**src/rtl/ped_signal_ctrl.sv**
```systemverilog
`default_nettype none
// +-----------------------------------------------------------------------+
// | ped_signal_ctrl: pedestrian crossing lamp controller slaved to the      |
// | vehicle light sequence, with a debounced request button and a fault flag.|
// | Revision: 1.0                                                          |
// +-----------------------------------------------------------------------+
module ped_signal_ctrl #(
    parameter int DEBOUNCE_CYCLES = 4,
    parameter int WALK_TICKS      = 6,
    parameter int CLEAR_TICKS     = 3
) (
    input  logic       clk,
    input  logic       resetn,
    input  logic       tick,
    input  logic [2:0] veh_state,
    input  logic       button,
    output logic       ped_red,
    output logic       ped_green,
    output logic       wait_led,
    output logic [3:0] ped_remaining,
    output logic       fault
);

    localparam logic [3:0] DB_LAST    = 4'(DEBOUNCE_CYCLES - 1);
    localparam logic [3:0] WALK_LOAD  = 4'(WALK_TICKS - 1);
    localparam logic [3:0] CLEAR_LOAD = 4'(CLEAR_TICKS - 1);
    localparam logic [3:0] CLEAR_LEN  = 4'(CLEAR_TICKS);
    localparam logic [2:0] VEH_RED    = 3'd1;

    typedef enum logic [1:0] {
        OFF   = 2'd0,
        STOP  = 2'd1,
        WALK  = 2'd2,
        CLEAR = 2'd3
    } state_t;

    state_t     state, state_nx;
    logic [3:0] counter, counter_nx;
    logic       req_pending, req_nx;
    logic       blink, blink_nx;
    logic       fault_q, fault_nx;

    logic       sync1, sync2;
    logic       db_level;
    logic [3:0] db_count;
    logic [2:0] prev_q;

    logic       btn_rise;
    logic       red_entry;
    logic       veh_off;

    // Level flips on the last of DEBOUNCE_CYCLES consecutive mismatching samples.
    always_ff @(posedge clk) begin
        if (!resetn) begin
            sync1    <= 1'b0;
            sync2    <= 1'b0;
            db_level <= 1'b0;
            db_count <= 4'd0;
            prev_q   <= 3'd0;
        end else begin
            sync1  <= button;
            sync2  <= sync1;
            prev_q <= veh_state;
            if (sync2 != db_level) begin
                if (db_count == DB_LAST) begin
                    db_level <= sync2;
                    db_count <= 4'd0;
                end else begin
                    db_count <= db_count + 4'd1;
                end
            end else begin
                db_count <= 4'd0;
            end
        end
    end

    assign btn_rise  = !db_level && sync2 && (db_count == DB_LAST);
    assign red_entry = (veh_state == VEH_RED) && (prev_q != VEH_RED);
    assign veh_off   = (veh_state == 3'd0) || (veh_state == 3'd6) || (veh_state == 3'd7);

    always_ff @(posedge clk) begin
        if (!resetn) begin
            state       <= OFF;
            counter     <= 4'd0;
            req_pending <= 1'b0;
            blink       <= 1'b0;
            fault_q     <= 1'b0;
        end else begin
            state       <= state_nx;
            counter     <= counter_nx;
            req_pending <= req_nx;
            blink       <= blink_nx;
            fault_q     <= fault_nx;
        end
    end

    always_comb begin
        state_nx   = state;
        counter_nx = counter;
        req_nx     = req_pending;
        blink_nx   = blink;
        fault_nx   = fault_q;
        if (veh_off) begin
            state_nx = OFF;
            req_nx   = 1'b0;
            if (state == WALK || state == CLEAR) begin
                fault_nx = 1'b1;
            end
        end else begin
            case (state)
                OFF: state_nx = STOP;
                STOP: begin
                    if (red_entry && req_pending) begin
                        state_nx   = WALK;
                        counter_nx = WALK_LOAD;
                        req_nx     = 1'b0;
                    end else if (btn_rise) begin
                        req_nx = 1'b1;
                    end
                end
                WALK: begin
                    // Vehicles leaving red while pedestrians cross is a safety abort.
                    if (veh_state != VEH_RED) begin
                        state_nx = STOP;
                        fault_nx = 1'b1;
                    end else if (tick) begin
                        if (counter == 4'd0) begin
                            state_nx   = CLEAR;
                            counter_nx = CLEAR_LOAD;
                            blink_nx   = 1'b1;
                        end else begin
                            counter_nx = counter - 4'd1;
                        end
                    end
                end
                CLEAR: begin
                    if (veh_state != VEH_RED) begin
                        state_nx = STOP;
                        fault_nx = 1'b1;
                    end else if (tick) begin
                        blink_nx = ~blink;
                        if (counter == 4'd0) begin
                            state_nx = STOP;
                        end else begin
                            counter_nx = counter - 4'd1;
                        end
                    end
                end
                default: state_nx = OFF;
            endcase
        end
    end

    always_comb begin
        ped_red       = (state == STOP);
        ped_green     = (state == WALK) || ((state == CLEAR) && blink);
        ped_remaining = 4'd0;
        if (state == WALK) begin
            ped_remaining = counter + 4'd1 + CLEAR_LEN;
        end else if (state == CLEAR) begin
            ped_remaining = counter + 4'd1;
        end
    end

    assign wait_led = req_pending;
    assign fault    = fault_q;

endmodule
`default_nettype wire
```
**config.mk**
```make
export PLATFORM = asap7
export DESIGN_NAME = ped_signal_ctrl
export DESIGN_NICKNAME = d
export VERILOG_FILES = /design/src/rtl/ped_signal_ctrl.sv
export SDC_FILE = /design/constraint.sdc
export NUM_CORES = 1
export LEC_CHECK = 0
export ABC_AREA = 1
export BUFFER_PORTS_ARGS = -buffer_cell BUFx2_ASAP7_75t_R
export CAP_MARGIN = 20
export CORE_MARGIN = 1.5
export CORE_UTILIZATION = 52
export CORNER = TC
export CTS_CLUSTER_DIAMETER = 15
export DETAILED_ROUTE_END_ITERATION = 10
export GPL_TIMING_DRIVEN = 0
export PLACE_DENSITY = 0.88
export SLEW_MARGIN = 15
export SYNTH_ARGS = -nofsm -noshare
export SYNTH_HDL_FRONTEND = slang
export SYNTH_SLANG_ARGS = --single-unit
export TNS_END_PERCENT = 5
```
**constraint.sdc**
```tcl
# times in ps, capacitances in fF
create_clock -name clk -period 230 [get_ports clk]
set_input_delay 46 -clock clk [delete_from_list [all_inputs] [get_ports clk]]
set_output_delay 46 -clock clk [all_outputs]
set_load 1 [all_outputs]
```
**Word-level counts from Yosys, hierarchy flattened**

Index checks and enable logic that the tools add are counted.

- Equality and inequality tests: 22
- Magnitude comparators: 0
- Add/subtract/negate cells: 4
- Multiplexer cells: 30
- Bitwise gates (word level): 4
- Divide/modulo/power cells: 0
- Multipliers: 0
- Shift operators: 0
- Reduce and logical (&&, ||, !) cells: 27

Operators with widths:

| kind | count |
|---|---|
| 4-bit two-way mux | 9 |
| 2-bit two-way mux | 7 |
| 3-bit by 1-bit != test with 1-bit output (second input constant) | 4 |
| 4-bit case mux with 3 select lines | 1 |
| 1-bit two-way mux | 11 |
| 2-bit != test (second input constant) | 5 |
| 4-bit by 1-bit adder with 4-bit output (second input constant) | 2 |
| 2-bit case mux with 4 select lines | 1 |
| 8-bit AND reduction | 1 |
| 2-bit nonzero test | 4 |
| 7-bit AND reduction | 1 |
| 3-bit == test (second input constant) | 2 |
| 2-bit by 1-bit != test with 1-bit output (second input constant) | 3 |
| 3-bit by 2-bit != test with 1-bit output (second input constant) | 2 |
| 1-bit logical AND | 5 |
| 5-bit AND reduction | 1 |
| 4-bit by 2-bit adder with 4-bit output (second input constant) | 1 |
| 2-bit == test (second input constant) | 2 |
| 4-bit by 2-bit == test with 1-bit output (second input constant) | 1 |
| 4-bit zero test | 1 |
| 1-bit logical OR | 4 |
| 1-bit inverter | 4 |
| 2-bit AND reduction | 2 |
| 2-bit OR reduction | 2 |
| other kinds (11) | 11 |

- Logic and storage cells: 97
- Latch bits: 0
- Bits in writable memories: 0
- Input bits: 7
- Output and inout port bits: 8
- Bits in read-only memories: 0
- Memories: 0
- Flip-flop bits (word level): 19

**Longest topological paths before layout**

Gate-level depths: netlist of run 1.

- Depth in word-level cells: 5
- Depth in mapped cells: 8
- Depth with buffers taken out: 7

**Least setup slack after synthesis of run 1**

OpenSTA, ideal clock, no wires.

- Path type: reg-to-reg
- From: reg state[0]
- To: reg counter[0]
- Period minus slack after synthesis: 231.0 ps
- Buffers on the path: 0
- Cell stages (with the launch flop): 8
- Setup slack: -1.0 ps
- Library setup time: 21.0 ps
- Required time: 209.0 ps
- Arrival time: 210.0 ps
- Cells stage by stage: DFFHQNx1 -> INVx3 -> NAND2x2 -> NAND2x1 -> OAI21x1 -> NOR2x1 -> NAND3x1 -> AOI21x1

- Cells in the longest elaborated chain, start to end: 3
- Elaborated cells between the ends (all ways): 12
- Classes of those cells: eq/ne (9); mux (1); reduce/logical (2)

Ends and longest elaborated chain:

| item | line | RTL |
|---|---|---|
| from (decl) | 37 | `state_t state, state_nx;` |
| from (signal assigned) | 89 | `state <= state_nx;` |
| 2-bit == test / 2-bit by 1-bit == test with 1-bit output (equally long branches) | 110 | `case (state)` |
| 2-bit != test (no line), or another cell as far along | - |  |
| 8-bit AND reduction (no line) | - |  |
| to (signal assigned) | 90 | `counter <= counter_nx;` |
| to (decl) | 38 | `logic [3:0] counter, counter_nx;` |

Several ways; a longest one is shown, not always the timed one.
A chain may end at the register's enable or synchronous reset.

**Final worst setup path of run 1**

- From: reg state[0]
- To: out ped_remaining[2]

- Cells in the longest elaborated chain, start to end: 3
- Elaborated cells between the ends (all ways): 4
- Classes of those cells: eq/ne (2); mux (2)

Ends and longest elaborated chain:

| item | line | RTL |
|---|---|---|
| 2-bit == test | 160 | `end else if (state == CLEAR) begin` |
| 4-bit two-way mux | 160 |  |
| 4-bit two-way mux (*) | 158 | `if (state == WALK) begin` |
| to (decl) | 20 | `output logic [3:0] ped_remaining,` |

Mark *: on every way between the ends. The rest lies on a longest branch, timed or not.

==> impl_metrics.json, run 1 <==
{
  "status": "complete, but fails checks",
  "failed_checks": "negative setup slack",
  "place.detailed.hpwl_um": 235,
  "drt_drc_violations_left": 0,
  "critPathMaxFanout": 4,
  "antenna-diode-count": 0,
  "design.die.area_um2": 79.3,
  "crit_arrival_ps": 221,
  "port_buffer_count": 12,
  "mappedNetlistArea_um2": 18.1,
  "setup_slack_of_the_critical_path_after_layout_ps": -37.2,
  "slew-limit-headroom_pct": 74.4,
  "drt_iter0_drc": 21,
  "critical_path_class": "reg -> out",
  "holdCritPathClass": "in -> reg",
  "synth.lib_cells_used.distinct": 27,
  "average_cell_area_after_synthesis_um2": 0.125,
  "critical-path-top-delay-family": "flip-flops",
  "number_of_global_route_vias_before_repair": 1241,
  "core.rowCount": 21,
  "shortest_clock_period_the_worst_path_allows_after_layout_ps": 267,
  "layout.cells.most_common": "INVx1",
  "worst_skew_pair.late_latency_ps": 48,
  "overflow": 0,
  "core-area_um2": 33.4,
  "totalPowerFinal_mw": 0.224,
  "critical_path_required_ps": 184,
  "synthCells": 145,
  "timing.critical_path.buf_inv": 2,
  "route.detailed.wl_per_inst_um": 1.43,
  "vdd_drop_max_mv": 5.81,
  "rsz_0062_raised_after_global_routing": "true",
  "max_slew.worst_pin.slew_ps": 82.0,
  "tritoncts.num_buffers": 3,
  "num_vias": 1236,
  "drt-pass1-iter-count": 2,
  "utilization_pct": 66.1,
  "routed-wl-m4_um": 19,
  "fmax_mhz": 3740,
  "crit_path_end_kind": "output pin",
  "ctsRootBufferMaster": "BUFx2",
  "nNetsFinal": 179,
  "drv_cap": 0,
  "critical_path.max_stage_delay_ps": 84,
  "grt.total_usage_pct": 5.09,
  "die_height_um": 8.90,
  "clkSlewWorstSetupHoldPaths_ps": 38,
  "p_leak_nw": 20.6,
  "start_util_pct": 54.3,
  "finalSetupTns_ps": -222,
  "clk_path_buf_depth": 2,
  "cts_htree_levels": 1,
  "largest_net_degree_at_the_start_of_global_routing": 12,
  "clock_skew_ps": 6.93,
  "tritoncts": "built",
  "global_route_wire_length_before_repair_um": 526,
  "finalCritPeriodShare_pct": 116,
  "chipWidth_um": 8.90,
  "layout_common_cells": "INVx1, DFFHQNx1, BUFx2",
  "cell_by_cell_listing_of_the_critical_path": "BUFx6f, OR3x1, AND3x1, BUFx3",
  "layout-drive-gt1-share_pct": 38.6,
  "net_count_after_synthesis": 152,
  "finalHoldViolCount": 0,
  "critical-path-slowest-cell": "DFFHQNx2",
  "ioPinCount": 15,
  "synth_seq_area_share_pct": 30.6,
  "via_per_inst": 5.80,
  "kind_of_start_point_of_the_critical_path": "flop",
  "yosysWarnings": 1,
  "area_growth_pct": 21.7,
  "routed_wirelength_um": 305,
  "finalMaxSlewViolations": 0,
  "synth-seq-cells": 19,
  "place_congestion": 0.494,
  "post_cts_hold_buffer_count": 0,
  "p_per_area_nw_per_um2": 10200,
  "dr_wl_m3_um": 160,
  "route.layer.m2.wl_um": 115,
  "finalSetupViolations": 10,
  "final.fill_count": 165,
  "clkSinkCount": 19,
  "antenna_violating_nets_remaining": 0
}
==> worst register-to-register path: cells and delay by family, from the launching register on <==
| kind | cells | stage delay [ps] |
|---|---|---|
| buf+inv | 2 | 42 |
| compound gates | 2 | 31 |
| flops | 1 | 84 |
| simple gates | 4 | 64 |
==> through the flow <==
step / hold WS [ps] / std cells / cell area (um2) / setup WS, ps
floorplan: 48.9 / 145 / 18.1 / 4.73
global placement: 50.3 / 199 / 20.2 / -10.7
detailed placement: 51.2 / 199 / 20.2 / -13.9
CTS: 11.8 / 213 / 22.1 / -37.1
global route: 9.60 / 213 / 22.1 / -42.9
finish: 9.67 / 213 / 22.1 / -37.2
==> flip-flops by register name (all words and copies together) (netlist names) <==
| signal | flops |
|---|---|
| counter | 4 |
| prev_q | 3 |
| sync1 | 1 |
| fault | 1 |
| wait_led | 1 |
| blink | 1 |
| sync2 | 1 |
| db_level | 1 |
| db_count | 4 |
| state | 2 |
==> final cells by class <==
cell class                      instances  area [um2]  area share (%)
Multi-Input combinational cell         97        10.9            49.6
Buffer                                  3       0.379            1.72
Timing Repair Buffer                   23        2.14            9.72
Inverter                               25        1.39            6.28
Clock buffer                            4       0.423            1.92
Sequential cell                        19        5.57            25.2
Tap cell                               42        1.22            5.55
==> cells by family after synthesis <==
kind of cell,Yosys count,synth area share [%]
simple gates,58,33.6
xor+xnor,4,3.54
compound gates,35,22.2
flops,19,30.6
buf+inv,29,10.1
==> metal layers <==
metal	vias to the layer above	track usage (%)	part of all wire, %
M2	647	10.6	38
M7	-	0	0
M1	519	-	-
M5	0	1.56	3.3
M4	13	1.31	6.2
M3	57	11.1	52
M6	0	0	0
==> final timing paths <==
kind / startpoint / to / slack [ps] / depth (start not counted)
worst max register to register: state[0]$_SDFFE_PP0P_ / counter[1]$_SDFFE_PN0P_ / -7 / 8
worst max-delay path: state[0]$_SDFFE_PP0P_ / ped_remaining[2] / -37 / 4
worst min-delay path: button / sync1$_SDFF_PN0_ / 10 / 2
worst min register to register: sync1$_SDFF_PN0_ / sync2$_SDFF_PN0_ / 50 / 1
==> cell usage after synthesis (all sizes together) <==
master,count,share of area (%)
AO21,6,2.9
NOR2,13,7.2
AND3,8,3.9
AO32,2,1.3
AND2,10,4.8
INV,25,7.3
OR3,1,0.48
DFFHQN,19,31
OAI21,11,7.1
XNOR2,2,1.8
AOI211,3,2.9
NOR3,2,1.8
AOI21,9,5.8
NAND3,7,6.2
OA21,4,2.3
BUF,4,2.7
NAND2,16,8.7
XOR2,2,1.8
AND4,1,0.56
==> what timing repair did <==
action                                  in CTS  in global routing
setup buffers                               10                  1
gates resized for setup                     16                  0
endpoints found under the setup margin      10                 11
pin swaps                                    9                  5
==> report_power, final <==
group          switching [mW]  internal, mW
Combinational          0.0342        0.0239
Sequential            0.00281         0.101
Clock                  0.0306        0.0317
Total                  0.0676         0.156
Power figures use the tool's default switching activity.
==> inputs of run 2 (changes only) <==
Settings changed: CORE_UTILIZATION 52 to 55, PLACE_DENSITY 0.88 to 0.89.
Clock period 230 ps to 320 ps, I/O delays scaled along.
==> impl_metrics.json, run 2 (synthesis gave the netlist of run 1 again) <==
{
  "holdCritPathClass": "in -> reg",
  "sw_frac_of_total_pct": 31.3,
  "crit_path_start": "state[0]$_SDFFE_PP0P_",
  "route.detailed.wl_per_inst_um": 1.35,
  "comb_power_share_pct": 25.1,
  "fmax_mhz": 3250,
  "tritoncts": "built",
  "global_route_wire_length_before_repair_um": 506,
  "layout_common_cells": "INVx1, BUFx2, DFFHQNx1",
  "die_height_um": 8.74,
  "rsz_0062_raised_after_global_routing": "false",
  "nNetsFinal": 169,
  "post_cts_hold_buffer_count": 0,
  "final.fill_count": 170,
  "totalPowerFinal_mw": 0.145,
  "critical_path_required_ps": 256,
  "vdd_drop_max_mv": 4.05,
  "kind_of_start_point_of_the_critical_path": "flop",
  "number_of_global_route_vias_before_repair": 1191,
  "start_util_pct": 58.6,
  "area_growth_pct": 13.4,
  "overflow": 0,
  "reg2regPathDepth": 7,
  "place_congestion": 0.484,
  "total_switching_power_mw": 0.0453,
  "core.rowCount": 20,
  "antenna-diode-count": 0,
  "p_int_mw": 0.0993,
  "cts_htree_levels": 1,
  "max_slew.worst_pin.slew_ps": 83.0,
  "finalSetupTns_ps": 0,
  "drt_iter0_drc": 12,
  "routed_wirelength_um": 272,
  "shortest_clock_period_the_worst_path_allows_after_layout_ps": 308,
  "p_seq_share_pct": 51.9,
  "clkSlewWorstSetupHoldPaths_ps": 31,
  "place.detailed.hpwl_um": 233,
  "finalHoldViolCount": 0,
  "drv_cap": 0,
  "layout-drive-gt1-share_pct": 32.3,
  "ioPinCount": 15,
  "ctsRootBufferMaster": "BUFx2",
  "layout.cells.most_common": "INVx1",
  "worstReg2RegEnd": "counter[0]$_SDFFE_PN0P_",
  "design.die.area_um2": 76.4,
  "chipWidth_um": 8.74,
  "antenna_violating_nets_remaining": 0,
  "finalSetupViolations": 0,
  "largest_net_degree_at_the_start_of_global_routing": 11,
  "crit_arrival_ps": 244,
  "clkSinkCount": 19,
  "tritoncts.num_buffers": 3,
  "num_vias": 1161,
  "holdWs_ps": 33.1,
  "via_per_inst": 5.78,
  "core-area_um2": 30.9,
  "drt-pass1-iter-count": 3,
  "p_per_area_nw_per_um2": 7040,
  "critPathMaxFanout": 6,
  "p_leak_nw": 17.7,
  "worst_skew_pair.late_latency_ps": 45,
  "clock_skew_ps": 3.44,
  "drt_drc_violations_left": 0,
  "setup.reg_to_reg.worst_slack_ps": 78,
  "slew-limit-headroom_pct": 74.1,
  "status": "finished, final reports clean",
  "clk_path_buf_depth": 2,
  "finalMaxSlewViolations": 0,
  "cts_setup_buffers": 0,
  "clock_power_share_pct": 23.0,
  "critical_path_class": "reg -> out",
  "finalCritPeriodShare_pct": 96.3,
  "port_buffer_count": 12,
  "timing.rr.start": "state[0]$_SDFFE_PP0P_",
  "biggestRegsByFlops": "counter x4, db_count x4, prev_q x3",
  "grt.total_usage_pct": 4.88,
  "crit_end": "ped_remaining[1]",
  "crit_path_end_kind": "output pin"
}
run 2: cell types whose count changed in the layout (fill, tap and decap cells not counted), moves of 2 or more:
| cell | previous run | this run |
|---|---|---|
| BUFx3 | 11 | 1 |
| BUFx2 | 14 | 18 |
| INVx1 | 18 | 20 |
| INVx2 | 4 | 2 |
| NOR2x1 | 7 | 9 |
| NOR2x2 | 6 | 4 |
run 2: how the worst min path moves through the flow:
stage                startpoint          endpoint  slack (ps)  cells past startpoint
2_1_floorplan  sync1$_SDFF_PN0_  sync2$_SDFF_PN0_          49                      1
3_3_place_gp   sync1$_SDFF_PN0_  sync2$_SDFF_PN0_          50                      1
3_5_place_dp   sync1$_SDFF_PN0_  sync2$_SDFF_PN0_          51                      1
4_1_cts                  button  sync1$_SDFF_PN0_          33                      2
5_1_grt                  button  sync1$_SDFF_PN0_          29                      2
6_report                 button  sync1$_SDFF_PN0_          33                      2
run 2: power by group through the flow:
stage / sequential (mW) / combinational (mW) / clock (mW)
6_report: 0.0751 / 0.0364 / 0.0332
5_1_grt: 0.0751 / 0.0384 / 0.0363
4_1_cts: 0.0749 / 0.0365 / 0.0338
3_5_place_dp: 0.0779 / 0.0364 / 0
3_3_place_gp: 0.0778 / 0.0359 / 0
2_1_floorplan: 0.0777 / 0.0315 / 0
run 2: layout make-up:
class,count,area (um2),share of cell area (%)
plain buffers,4,0.496,2.41
clock buffers,4,0.292,1.42
inverters,25,1.34,6.52
multi-input cells,97,10.8,52.6
flip-flops and latches,19,5.57,27.1
well taps,40,1.17,5.67
repair buffers,12,0.875,4.26
run 2: through the flow:
| stage | cell area [um2] | util, % | worst slack (ps) | std cells |
|---|---|---|---|---|
| after floorplan | 18.1 | - | 88.3 | 145 |
| after global placement | 20.2 | 65.2 | 61.1 | 197 |
| after detailed placement | 20.2 | 65.2 | 58.8 | 197 |
| after CTS | 20.5 | 66.2 | 2.59 | 201 |
| after global routing | 20.6 | 66.5 | 1.88 | 201 |
| final | 20.6 | 66.5 | 11.9 | 201 |
run 2: repair_timing:
| action | in CTS | in global routing |
|---|---|---|
| endpoints found under the setup margin | 0 | 2 |
| resized for setup | 0 | 4 |
| hold endpoints to repair | 0 | 0 |
run 2: worst max-delay path, cell delays in order (launching register included):
cell and delay, ps:
DFFHQNx2 86, INVx3 28, NOR2x1 26, AO32x1 38
BUFx2 20
run 2: per-layer routing:
layer	part of all wire [%]	track usage (%)	wire length [um]	vias up
M5	1.1	1.15	3	0
M1	-	-	-	499
M3	49	9.76	132	49
M6	0	0	0	0
M2	43	11.1	116	607
M4	7.0	1.70	19	6
M7	0	0	0	-
